<file path="config.mk">
export PLATFORM = asap7
export DESIGN_NAME = piradip_trigger_sequencer
export DESIGN_NICKNAME = d
export VERILOG_FILES = /design/src/rtl/piradip_trigger_sequencer.sv
export SDC_FILE = /design/constraint.sdc
export NUM_CORES = 1
export LEC_CHECK = 0
export BUFFER_PORTS_ARGS = -buffer_cell BUFx2_ASAP7_75t_R
export CAP_MARGIN = 20
export CORE_MARGIN = 1
export CORE_UTILIZATION = 45
export CORNER = BC
export CTS_BUF_LIST = BUFx4_ASAP7_75t_R
export DETAILED_ROUTE_END_ITERATION = 7
export GPL_ROUTABILITY_DRIVEN = 1
export MAX_ROUTING_LAYER = M5
export PLACE_DENSITY = 0.67
export SYNTH_ARGS = -nofsm -noshare
export SYNTH_HDL_FRONTEND = slang
export SYNTH_SLANG_ARGS = --single-unit
</file>
<file path="constraint.sdc">
# times in ps, capacitances in fF
create_clock -name clk -period 290 [get_ports clk]
set_input_delay 58 -clock clk [delete_from_list [all_inputs] [get_ports clk]]
set_output_delay 58 -clock clk [all_outputs]
set_load 5 [all_outputs]
</file>
<file path="src/rtl/piradip_trigger_sequencer.sv">
// Timed-trigger scheduler: walks a {delay, mask, last} table after start and
// pulses each entry's mask onto the trigger lines for one cycle.
module piradip_trigger_sequencer #(
    parameter int N_TRIG  = 32,
    parameter int DEPTH   = 16,
    parameter int DELAY_W = 24
) (
    input  logic                     clk,
    input  logic                     rst,
    input  logic                     cfg_we,
    input  logic [$clog2(DEPTH)-1:0] cfg_addr,
    input  logic [DELAY_W-1:0]       cfg_delay,
    input  logic [N_TRIG-1:0]        cfg_mask,
    input  logic                     cfg_last,
    output logic                     cfg_rej,
    input  logic                     start,
    input  logic                     abort,
    input  logic                     loop_en,
    output logic [N_TRIG-1:0]        triggers,
    output logic                     busy,
    output logic                     done,
    output logic [$clog2(DEPTH)-1:0] cur_idx
);

    localparam int ADDR_W = $clog2(DEPTH);

    typedef enum logic [1:0] {
        IDLE = 2'd0,
        LOAD = 2'd1,
        WAIT = 2'd2,
        FIRE = 2'd3
    } state_e;

    state_e              state_q, state_d;
    logic [ADDR_W-1:0]   idx_q, idx_d;
    logic [DELAY_W-1:0]  cnt_q, cnt_d;
    logic [N_TRIG-1:0]   mask_q, mask_d;
    logic                last_q, last_d;
    logic [N_TRIG-1:0]   trig_q, trig_d;
    logic                rej_q, rej_d;
    logic                seq_end;

    logic [DELAY_W-1:0]  tbl_delay [DEPTH];
    logic [N_TRIG-1:0]   tbl_mask  [DEPTH];
    logic                tbl_last  [DEPTH];

    // Table storage has no reset; entries are only meaningful once written.
    always_ff @(posedge clk) begin
        if (cfg_we && (state_q == IDLE)) begin
            tbl_delay[cfg_addr] <= cfg_delay;
            tbl_mask[cfg_addr]  <= cfg_mask;
            tbl_last[cfg_addr]  <= cfg_last;
        end
    end

    // The final table slot ends the sequence even when its last bit is clear.
    assign seq_end = last_q || (idx_q == ADDR_W'(DEPTH - 1));

    always_ff @(posedge clk) begin
        if (rst) begin
            state_q <= IDLE;
            idx_q   <= '0;
            cnt_q   <= '0;
            mask_q  <= '0;
            last_q  <= 1'b0;
            trig_q  <= '0;
            rej_q   <= 1'b0;
        end else begin
            state_q <= state_d;
            idx_q   <= idx_d;
            cnt_q   <= cnt_d;
            mask_q  <= mask_d;
            last_q  <= last_d;
            trig_q  <= trig_d;
            rej_q   <= rej_d;
        end
    end

    always_comb begin
        state_d = state_q;
        idx_d   = idx_q;
        cnt_d   = cnt_q;
        mask_d  = mask_q;
        last_d  = last_q;
        if (abort) begin
            state_d = IDLE;
            idx_d   = '0;
            cnt_d   = '0;
        end else begin
            case (state_q)
                IDLE: begin
                    if (start) begin
                        state_d = LOAD;
                        idx_d   = '0;
                    end
                end
                LOAD: begin
                    cnt_d   = tbl_delay[idx_q];
                    mask_d  = tbl_mask[idx_q];
                    last_d  = tbl_last[idx_q];
                    state_d = WAIT;
                end
                WAIT: begin
                    if (cnt_q == '0) begin
                        state_d = FIRE;
                    end else begin
                        cnt_d = cnt_q - 1'b1;
                    end
                end
                FIRE: begin
                    if (seq_end) begin
                        if (loop_en) begin
                            idx_d   = '0;
                            state_d = LOAD;
                        end else begin
                            state_d = IDLE;
                        end
                    end else begin
                        idx_d   = idx_q + 1'b1;
                        state_d = LOAD;
                    end
                end
                default: state_d = IDLE;
            endcase
        end
    end

    // Triggers are registered on entry to FIRE so the pulse spans exactly that cycle.
    always_comb begin
        trig_d   = (state_d == FIRE) ? mask_q : '0;
        rej_d    = cfg_we && (state_q != IDLE);
        busy     = (state_q != IDLE);
        done     = (state_q == FIRE) && seq_end && !loop_en && !abort && !rst;
        triggers = trig_q;
        cfg_rej  = rej_q;
        cur_idx  = idx_q;
    end

endmodule

</file>
==> results.md, run 1 <==
- Clock skew: about 6.7 ps
- Worst setup path category: flip-flop to primary output
- Synth Area per Inst: 0.126 um^2
- Hold Vio Cnt, Final: 0
- Clock share of power: 0.244
- Power Total: around 16 mW
- Die height: roughly 40 um
- CTS H-tree depth: 4
- Area of the core: between 1000 and 1500 um^2
- Largest fanout on the critical path: 2
- CTS clock-pin slew for the worst setup and hold paths: between 10 and 15 ps
- Hold EP: tbl_delay[12][1]$_DFFE_PP_
- Distinct cells, synth: 38
- Initial Util: 0.454
- RSZ-0062 raised after global routing: yes
- Hold WS: 9.66 ps
- Sequential power share: 0.525
- Fin crit period: between 300 and 400 ps
- Worst skew pair latency: approximately 95 ps
- First-pass GRT wire length: about 23000 um
- Site row count: about 140
- Top-area cell type share of the netlist area: 0.446
- Fraction of layout cells with a size suffix above 1: 0.232
- Largest net degree at the start of global routing: 65
- Failing checks: negative setup slack
- Vias in the first global route: approximately 40000
- CP max-delay cell: DFFHQNx3
- Overflow after GRT: 0
- Fmax: between 3000 and 4000 MHz
- FF-to-FF Start: cur_idx[0]$_SDFFE_PP0P_
- Total negative setup slack: -33.2 ps
- Detail Route M3 WL: roughly 7400 um
- CP Capture Type: primary output
- Min setup slack post-route: -23.5 ps
- CTS buffer count: 170
- Max Cap Viol: 0
- Post-DP HPWL: approximately 9500 um
- Crit share post-route: 1.08
- Combinational power share: 0.232
- P&R area growth vs syn: 6.59%
- Mapped Cells: 5264
- Sequence of cells on the critical path: OR4x1 -> AO21x2 -> OR4x1 -> INVx1 -> BUFx3
- Slew headroom: 0.556
- CTS Sinks: about 1000
- R2r worst-path depth: 8
- Pleak: ~440 nW
- Ys Warns: 1
- Routed wire length: 15300 um
- Post-synthesis sequential area ratio: 0.446
- Synth area leaders: DFFHQNx1 (45%), AO21x1 (14%), NOR2x1 (13%), OA211x2 (6.6%), NAND2x1 (5.6%)
- # diodes: 0
- # DRC: 0
- Clk root buf: BUFx4
- CTS tree: built
- Die Wd: around 40 um
- Fin cells: between 5000 and 6000
- Arr. time, crit path: between 200 and 300 ps
- Internal cell power: around 12 mW
- Fin area: about 710 um^2
- Vias: between 40000 and 50000
- Drt pass-1 iters: 4
- GP Congestion: roughly 0.61
- Vias/cell: 7.73
- Worst-margin pin slew: about 140 ps
- HP Start: cfg_delay[1]
- Worst hold path depth: 3
- DR WL/cell: ~2.6 um
- Worst IR Drop VDD: slightly below 0.009 V
- R2r setup slk: between 20 and 25 ps
- Final setup vio count: 2
- Layout net count: 5462
- Die area: approximately 1600 um^2
- M4 wire len: between 1000 and 1500 um
- Placed insts: about 5400
- Total track usage: 0.144
- Ys async rst share: 0
- Placed Area: 668 um^2
- Syn Std Cell Area: 662 um^2
- Reg-to-reg critical path endpoint: mask_q[5]$_SDFFE_PP0P_
- Req. time, crit path: roughly 230 ps
- Max Root-Sink Buffers: 3
- Family with the most delay on the worst path: simple AND/OR/NAND/NOR gates
- Crit start category: flip-flop
- Num ports: around 110
- Switching Share: 0.270
- Power Dens Cells: 23100 nW/um^2
- Critical Path Max Stage Delay: between 40 and 50 ps
- #FFs+latches synth: roughly 1000
- Final Max Tran Viols: 0
- PortBufs: around 110
- Wl on M2: about 6300 um
- Largest area contributor in the netlist: DFFHQNx1
- Synth Net Count: 5331
- Status: finished, violations left
- Worst path bufs/invs: 2
- Most frequent cell on the critical path: OR4x1
- Psw: approximately 4.4 mW
- Final ANT Viol Nets: 0
- DR iter-0 viols: 1119
- Top_reg_cell synth: DFFHQNx1
- Worst min path class: primary input to flip-flop
==> stage by stage <==
stage / util / setup WS (ps)
floorplan: - / 44.9
global placement: 0.458 / 35.6
detailed placement: 0.458 / 33.2
CTS: 0.483 / -33.1
global route: 0.484 / -41.2
finish: 0.484 / -23.5
==> worst max-delay path by stage <==
stage                            startpoint                           to  slack [ps]  cells after the start
floorplan           cur_idx[1]$_SDFFE_PP0P_                         done          45                      6
global placement      state_q[1]$_SDFF_PP0_  tbl_delay[12][19]$_DFFE_PP_          36                      6
detailed placement    state_q[1]$_SDFF_PP0_  tbl_delay[12][19]$_DFFE_PP_          33                      6
CTS                 cur_idx[0]$_SDFFE_PP0P_                         done         -33                      5
global route        cur_idx[1]$_SDFFE_PP0P_                         done         -41                      5
finish              cur_idx[0]$_SDFFE_PP0P_                         done         -24                      5
==> sequential cells by signal (all words and copies together) (netlist names), named ones only <==
name and cells:
cfg_rej 1, tbl_last 16, last_q 1, triggers 32, cnt_q 24, cur_idx 4
mask_q 32, state_q 2, tbl_mask 512, tbl_delay 384
==> final cells by class <==
class	count	area (um^2)
Multi-Input combinational cell	3412	317
Sequential cell	1012	295
Tap cell	353	10.3
Fill cell	7293	752
Clock buffer	248	25.3
Timing Repair Buffer	415	38.5
Clock inverter	32	1.91
Inverter	384	17.0
==> synth_stat cells (all sizes together) (3+ instances only) <==
master / number
AO21: 1038
DFFHQN: 1012
NOR2: 961
BUF: 456
NAND2: 421
INV: 384
OA211: 375
OR3: 193
AND3: 103
AND2: 101
OAI21: 41
OR2: 41
AND4: 25
OA21: 18
AO221: 14
AOI22: 14
AO33: 13
OR4: 9
AO32: 8
AOI21: 7
XNOR2: 7
AO22: 5
AND5: 4
AOI221: 3
==> tightest hold or removal path, delay by kind of cell <==
kind / cells / cell delay (ps)
AOI/OAI and AO/OA: 1 / 21
buffers and inverters: 2 / 35
==> layout by cell type, fill, tap and decap left out, drive strengths merged, types with 18 or more instances in the layout <==
cell    count
OR2        41
OR3       193
AND2      101
OA211     375
NAND2     421
INV       416
OAI21      41
NOR2      961
AO21     1038
OA21       18
DFFHQN   1012
BUF       663
AND3      103
AND4       25
==> logic make-up after synthesis <==
kind of cell	after synthesis	synth area share
simple gates	1861	0.247
compound gates	1542	0.228
flops	1012	0.446
buf+inv	840	0.0766
xor+xnor	9	0.00218
==> power by group through the flow <==
stage	Sequential (mW)	Clock (mW)	Combinational, mW
2_1_floorplan	8.62	0	3.45
3_3_place_gp	8.71	0	3.68
3_5_place_dp	8.71	0	3.71
4_1_cts	8.56	3.99	3.76
5_1_grt	8.63	4.18	3.97
6_report	8.55	3.98	3.78
==> what timing repair did <==
item,CTS,global route
setup endpoints to repair,5,6
setup buffers,7,8
gates resized for setup,21,11
pin swaps,1,0
endpoints found under the hold margin,915,26
cloned,2,0
hold buffers,101,14
==> layer usage <==
layer / up-vias / global-route usage / share of wire
M6: 0 / - / 0
M1: 17738 / - / -
M3: 2259 / 0.226 / 0.48
M4: 306 / 0.0276 / 0.089
M5: 0 / 0.0198 / 0.020
M2: 24991 / 0.266 / 0.41
M7: - / - / 0
No activity file was read; power rests on OpenSTA's default activity.
==> inputs of run 2 (changes only) <==
--- a/config.mk
+++ b/config.mk
@@ -5,6 +5,7 @@
 export SDC_FILE = /design/constraint.sdc
 export NUM_CORES = 1
 export LEC_CHECK = 0
+export ABC_AREA = 1
 export BUFFER_PORTS_ARGS = -buffer_cell BUFx2_ASAP7_75t_R
 export CAP_MARGIN = 20
 export CORE_MARGIN = 1
==> run 2 against run 1 <==
  * The run still ends with negative setup slack unresolved
  * First-iteration DRC count fell by 30%
  * Critical path depth rose by 1
  * Wire length is 2.4% higher
  * Clock power grew 2%
  * Hold slack improved by 0.87 ps
  * Highest routed layer unchanged
  * Die area grew 2.1%
  * Sequential cell count stayed put
  * Total power fell by 6.4%
  * Combinational power decreased by 12%
  * Area after synthesis is 2.2% higher
  * Final cell count is 0.89% higher
  * Sequential share of layout area down 1.2 points
==> results.md, run 2 <==
- Status: finished, violations left
- Failing checks: negative setup slack
- Routed wire length: 15700 um (+2.4%)
- Critical Path Max Stage Delay: 53 ps (+4 ps)
- Syn Std Cell Area: 677 um^2 (+2.2%)
- CTS tree: built
- Die height: 40.8 um (+1.1%)
- P&R area growth vs syn: 7.41%
- Clk root buf: BUFx4
- Worst IR Drop VDD: 0.00619 V (-29%)
- Vias/cell: 7.86 (+1.6%)
- Most frequent cells in the layout: DFFHQNx1 (1007), NAND2x1 (913), OA21x2 (901)
- CTS clock-pin slew for the worst setup and hold paths: 14 ps (about the same)
- Final Max Tran Viols: 0 (unchanged)
- Worst path bufs/invs: 1 (-1)
- #FFs+latches synth: 1012 (unchanged)
- Area of the core: 1490 um^2 (+2.6%)
- Top post-synthesis cells by count: DFFHQNx1 (1012), NAND2x1 (930), OA21x2 (901)
- Fraction of layout cells with a size suffix above 1: 0.318 (+0.0861)
- Req. time, crit path: 232 ps (about the same)
- Site row count: 143 (+1.4%)
- Distinct cells, synth: 28 (-26%)
- Arr. time, crit path: 240 ps (-15 ps)
- DR iter-0 viols: 779 (-30%)
- CP max-delay cell: DFFHQNx3
- Slew headroom: 0.405 (-0.151)
- Top_reg_cell synth: DFFHQNx1
- Worst skew pair latency: 97 ps (about the same)
- Synth area leaders: DFFHQNx1 (44%), OA21x2 (14%), NAND2x1 (12%), AO21x1 (9.9%), AOI21x1 (4.8%)
- Pleak: 469 nW (+5.9%)
- DR WL/cell: 2.66 um (+1.5%)
- Final setup vio count: 2 (unchanged)
- Largest net degree at the start of global routing: 87 (+34%)
- Clock skew: 9.12 ps (+2.44 ps)
- Max Root-Sink Buffers: 3 (unchanged)
- Num ports: 106 (unchanged)
- Synth Net Count: 5326 (-0.094%)
- Crit share post-route: 1.03 (-0.0520)
- Crit start category: flip-flop
- Reg with most FFs: tbl_mask
- Max Cap Viol: 0 (unchanged)
- Drt pass-1 iters: 6 (+2)
- Fill cell count: 7475 (+2.5%)
- # DRC: 0 (unchanged)
- Ys async rst share: 0 (unchanged)
- Initial Util: 0.453 (-0.00140)
- Die Wd: 40.8 um (+1.1%)
- Power Dens Cells: 21000 nW/um^2 (-9.2%)
- FF-to-FF Start: state_q[0]$_SDFF_PP0_
- Final ANT Viol Nets: 0 (unchanged)
- RSZ-0062 raised after global routing: yes
- Largest regs: tbl_mask (512), tbl_delay (384)
- GP Congestion: 0.614 (about the same)
- Hold Vio Cnt, Final: 0 (unchanged)
- Sequence of cells on the critical path: NOR2x2 -> NAND2x2 -> OA21x2 -> NOR2x1 -> AND3x4 -> BUFx6f
- # diodes: 0 (unchanged)
- Worst slack, placed: 11.2 ps (-22.0 ps)
- Fin crit period: 298 ps (-15.1 ps)
- CTS H-tree depth: 4 (unchanged)
- Placed Area: 685 um^2 (+2.5%)
- Synth Area per Inst: 0.129 um^2 (+2.3%)
- Vias in the first global route: 40993 (+2.3%)
- CTS Sinks: 1012 (unchanged)
- PortBufs: 105 (unchanged)
- Most common cell after layout, fill and taps aside: DFFHQNx1
- Fin area: 727 um^2 (+3.0%)
- Mapped Cells: 5259 (-0.095%)
- Worst Setup SP: cur_idx[0]$_SDFFE_PP0P_
- First-pass GRT wire length: 23500 um (+3.4%)
- Layout net count: 5505 (+0.79%)
- Post-synthesis sequential area ratio: 0.436 (-0.00979)
- Worst setup path category: flip-flop to primary output
- Core Util, Final: 0.486 (+0.00222)
- Die area: 1660 um^2 (+2.1%)
- CTS buffer count: 172 (+1.2%)
- Worst-margin pin slew: 191 ps (+48.4 ps)
- Largest fanout on the critical path: 3 (+1)
- Min setup slack post-route: -8.44 ps (+15.1 ps)
- Count leader, synth: DFFHQNx1
- Top-area cell type share of the netlist area: 0.436 (-0.00979)
- Max reg flops: 512 (unchanged)
- HP Start: cfg_delay[1]
- Total track usage: 0.145 (+0.000897)
- Vias: 46449 (+2.6%)
- Largest area contributor in the netlist: DFFHQNx1
- Worst min path class: primary input to flip-flop
- CP Capture Type: primary output
- Fmax: 3350 MHz (+5.1%)
- Ys Warns: 1 (unchanged)
- Family with the most delay on the worst path: simple AND/OR/NAND/NOR gates
- Post-DP HPWL: 9180 um (-2.9%)
- Overflow after GRT: 0 (unchanged)
run 2: cell types whose count changed in the layout (fill, tap and decap cells not counted), moves of 34 or more:
cell	change
AOI21x1	+269
AO21x1	-273
OA211x2	-373
INVx1	-51
OA21x2	+883
OR2x2	-41
OAI21x1	+73
NAND2x1	+492
AND3x1	-72
OR3x1	-190
NOR2x1	-667
AO221x1	+34
run 2: power by group:
part	switching [mW]	total, mW	internal (mW)
combinational	1.33	3.34	2.01
sequential	0.711	7.86	7.15
clock	1.96	4.06	2.10
run 2: timing repair:
action / in CTS / in global routing
cloned: 4 / 1
endpoints found under the hold margin: 713 / 5
setup buffers: 8 / 3
hold buffers: 143 / 2
endpoints found under the setup margin: 5 / 5
pin swaps: 2 / 0
resized for setup: 31 / 7
run 2: worst reg2reg max path, stage by stage (launching register included):
cell and delay (ps):
DFFHQNx1 51, AND3x1 30, AND3x1 45, NAND2x2 17, BUFx24 25, NAND2x1 82, OA21x2 19
run 2: per-stage QoR:
| step | hold WS [ps] | instances | TNS (ps) | power, mW |
|---|---|---|---|---|
| final | 10.5 | 5908 | -15.1 | 15.3 |
| after global routing | 0.126 | 5908 | -63.7 | 15.7 |
| after CTS | 0.135 | 5903 | -42.5 | 15.3 |
| after detailed placement | 38.8 | 5462 | 0 | 11.3 |
| after global placement | 38.6 | 5462 | 0 | 11.3 |
| after floorplan | 35.2 | 5259 | 0 | 11.0 |
run 2: kinds of logic after synthesis:
kind of cell              synth area share
AOI/OAI and AO/OA                    0.312
and+or+nand+nor                      0.180
DFF                                  0.436
buffers and inverters               0.0710
xor gates and xnor gates          0.000948
run 2: layout make-up:
| class | count | area [um^2] | area share |
|---|---|---|---|
| inverter | 335 | 15.0 | 0.0206 |
| multi-input combinational | 3468 | 335 | 0.461 |
| sequential | 1012 | 295 | 0.406 |
| clock buffer | 254 | 25.9 | 0.0357 |
| timing repair buffer | 449 | 43.6 | 0.0600 |
| tap | 358 | 10.4 | 0.0144 |
| clock inverter | 32 | 2.04 | 0.00281 |
run 2: path summary, 6_finish.rpt:
| check | endpoint | slack [ps] | cells past startpoint |
|---|---|---|---|
| worst max-delay path | done | -8 | 6 |
| worst min-delay path | tbl_delay[5][1]$_DFFE_PP_ | 11 | 4 |
| worst max register to register | tbl_mask[9][4]$_DFFE_PP_ | 10 | 6 |
| worst min register to register | triggers[29]$_SDFF_PP0_ | 34 | 1 |
run 2: routing by layer:
metal / vias to the layer above / GRT usage / wire (um)
M1: 17715 / - / -
M2: 26009 / 0.278 / 6450
M3: 2401 / 0.223 / 7480
M4: 324 / 0.0223 / 1430
M5: 0 / 0.0210 / 328
M6: 0 / - / 0
M7: - / - / 0
==> inputs of run 3 (changes only) <==
--- a/config.mk
+++ b/config.mk
@@ -5,7 +5,7 @@
 export SDC_FILE = /design/constraint.sdc
 export NUM_CORES = 1
 export LEC_CHECK = 0
-export ABC_AREA = 1
+export ABC_AREA = 0
 export BUFFER_PORTS_ARGS = -buffer_cell BUFx2_ASAP7_75t_R
 export CAP_MARGIN = 20
 export CORE_MARGIN = 1
==> constraint.sdc (replaced) <==
# times in ps, capacitances in fF
create_clock -name clk -period 290 [get_ports clk]
set_input_delay 29 -clock clk [delete_from_list [all_inputs] [get_ports clk]]
set_output_delay 29 -clock clk [all_outputs]
set_load 5 [all_outputs]
==> run 3 against run 2 <==
  * The run still ends with negative setup slack unresolved
  * Cell area shrank 0.83%
  * Setup slack got worse by 5.8 ps
  * Sequential cell count stayed put
  * Largest cell class unchanged
==> results.md, run 3 (synthesized netlist as in run 1, its figures left out) <==
- Overflow after GRT: 0 (unchanged)
- Worst setup path category: flip-flop to primary output
- Final Max Tran Viols: 0 (unchanged)
- Final ANT Viol Nets: 0 (unchanged)
- Status: finished, violations left
- Drt pass-1 iters: 5 (-1)
- GP Congestion: 0.625 (+1.8%)
- CTS Sinks: 1012 (unchanged)
- Max Cap Viol: 0 (unchanged)
- CTS buffer count: 171 (-0.58%)
- Pleak: 454 nW (-3.2%)
- PortBufs: 105 (unchanged)
- DR WL/cell: 2.52 um (-5.0%)
- Placed Area: 671 um^2 (-2.1%)
- Num ports: 106 (unchanged)
- Min setup slack post-route: -14.2 ps (-5.77 ps)
- Total track usage: 0.145 (-0.000428)
- # DRC: 0 (unchanged)
- CTS H-tree depth: 4 (unchanged)
- Largest fanout on the critical path: 2 (-1)
- Clk root buf: BUFx4
- Fmax: 3290 MHz (-1.9%)
- Worst min path class: primary input to flip-flop
- Fin crit period: 304 ps (+5.77 ps)
- Worst slack, placed: 29.2 ps (+18.0 ps)
- Final setup vio count: 1 (-1)
- Worst IR Drop VDD: 0.00963 V (+56%)
- Fill cell count: 7369 (-1.4%)
- CTS clock-pin slew for the worst setup and hold paths: 14 ps (about the same)
- Total negative setup slack: -14.2 ps (+0.887 ps)
- Fin cells: 6059 (+2.6%)
- DR iter-0 viols: 1049 (+35%)
- Most frequent cells in the layout: AO21x1 (1038), DFFHQNx1 (1006), NOR2x1 (961)
- CTS tree: built
- Initial Util: 0.454 (+0.00140)
- CP Capture Type: primary output
- Failing checks: negative setup slack
- Layout net count: 5672 (+3.0%)
- # diodes: 0 (unchanged)
- Area of the core: 1460 um^2 (-2.5%)
- Max Root-Sink Buffers: 3 (unchanged)
- Hold Vio Cnt, Final: 0 (unchanged)
- Fin area: 721 um^2 (-0.83%)
- Max reg flops: 512 (unchanged)
- Crit start category: flip-flop
- Fraction of layout cells with a size suffix above 1: 0.259 (-0.0592)
- Vias/cell: 7.58 (-3.5%)
- Post-DP HPWL: 9500 um (+3.5%)
- Arr. time, crit path: 275 ps (+35 ps)
- Power Dens Cells: 22700 nW/um^2 (+8.3%)
- Reg with most FFs: tbl_mask
- Worst skew pair latency: 95 ps (-2 ps)
- Site row count: 141 (-1.4%)
- Vias in the first global route: 41165 (+0.42%)
- Die area: 1630 um^2 (-2.1%)
- Clock skew: 6.05 ps (-3.07 ps)
- First-pass GRT wire length: 22900 um (-2.4%)
- Most common cell after layout, fill and taps aside: AO21x1
- Die Wd: 40.4 um (-1.1%)
- Routed wire length: 15300 um (-2.5%)
- Largest regs: tbl_mask (512), tbl_delay (384)
- Slew headroom: 0.527 (+0.122)
- Power Total: 16.4 mW (+7.4%)
- RSZ-0062 raised after global routing: yes
- Placed insts: 5470 (+0.15%)
- Die height: 40.4 um (-1.1%)
- Worst-margin pin slew: 151 ps (-39.2 ps)
- Req. time, crit path: 261 ps (+29 ps)
- Vias: 45947 (-1.1%)
- Crit share post-route: 1.05 (+0.0199)
- P&R area growth vs syn: 8.92%
- Largest net degree at the start of global routing: 68 (-22%)
run 3: changes by cell type in the layout (fill, tap and decap cells not counted), sizes merged, moves of 41 or more:
| cell | previous run | this run |
|---|---|---|
| OA21 | 901 | 18 |
| NOR2 | 326 | 961 |
| NAND2 | 934 | 421 |
| OA211 | 2 | 375 |
| AO21 | 764 | 1038 |
| AOI21 | 276 | 7 |
| OR3 | 2 | 193 |
| BUF | 703 | 870 |
| AND3 | 28 | 103 |
| OAI21 | 114 | 41 |
| INV | 367 | 412 |
| AND2 | 57 | 101 |
| OR2 | 0 | 41 |
run 3: where the power goes:
group	internal, mW	switching (mW)
logic	2.46	1.44
registers	7.50	1.05
clock network	2.02	1.92
run 3: critical path: stages, from the launching register on:
cell and delay (ps):
DFFHQNx3 53, BUFx12f 16, OR4x1 29, AO21x1 23, OR4x1 31, INVx2 11
BUFx6f 15
run 3: cell type report:
cell class                      count  area (um^2)  area share
Clock buffer                      246         25.1      0.0348
Clock inverter                     28         1.66     0.00230
Inverter                          384         16.9      0.0235
Multi-Input combinational cell   3412          317       0.440
Sequential cell                  1012          295       0.409
Tap cell                          353         10.3      0.0143
Timing Repair Buffer              624         54.4      0.0755
run 3: routing by layer:
layer	track usage	up-vias	wire length, um
M3	0.226	2260	7360
M6	-	0	0
M2	0.271	25227	6210
M1	-	18151	-
M4	0.0251	309	1410
M7	-	-	0
M5	0.0198	0	318
run 3: what timing repair did:
action,4_1_cts,5_1_grt
pin swaps,3,2
gates cloned,2,0
hold buffers,304,2
setup endpoints to repair,3,6
setup buffers,6,2
gates resized for setup,22,3
hold endpoints to repair,973,5
run 3: final timing paths:
path,start,to,slack (ps),depth (start not counted)
max,cur_idx[0]$_SDFFE_PP0P_,done,-14,6
max reg2reg,cur_idx[1]$_SDFFE_PP0P_,mask_q[24]$_SDFFE_PP0P_,6,8
min,cfg_mask[14],tbl_mask[9][14]$_DFFE_PP_,11,5
min reg2reg,mask_q[16]$_SDFFE_PP0P_,triggers[16]$_SDFF_PP0_,39,1
run 3: through the flow:
stage | util | hold slack, ps
final | 0.495 | 10.7
after global routing | 0.495 | 0.197
after CTS | 0.495 | 0.889
after detailed placement | 0.460 | 38.6
after global placement | 0.460 | 38.6
after floorplan | - | 28.5
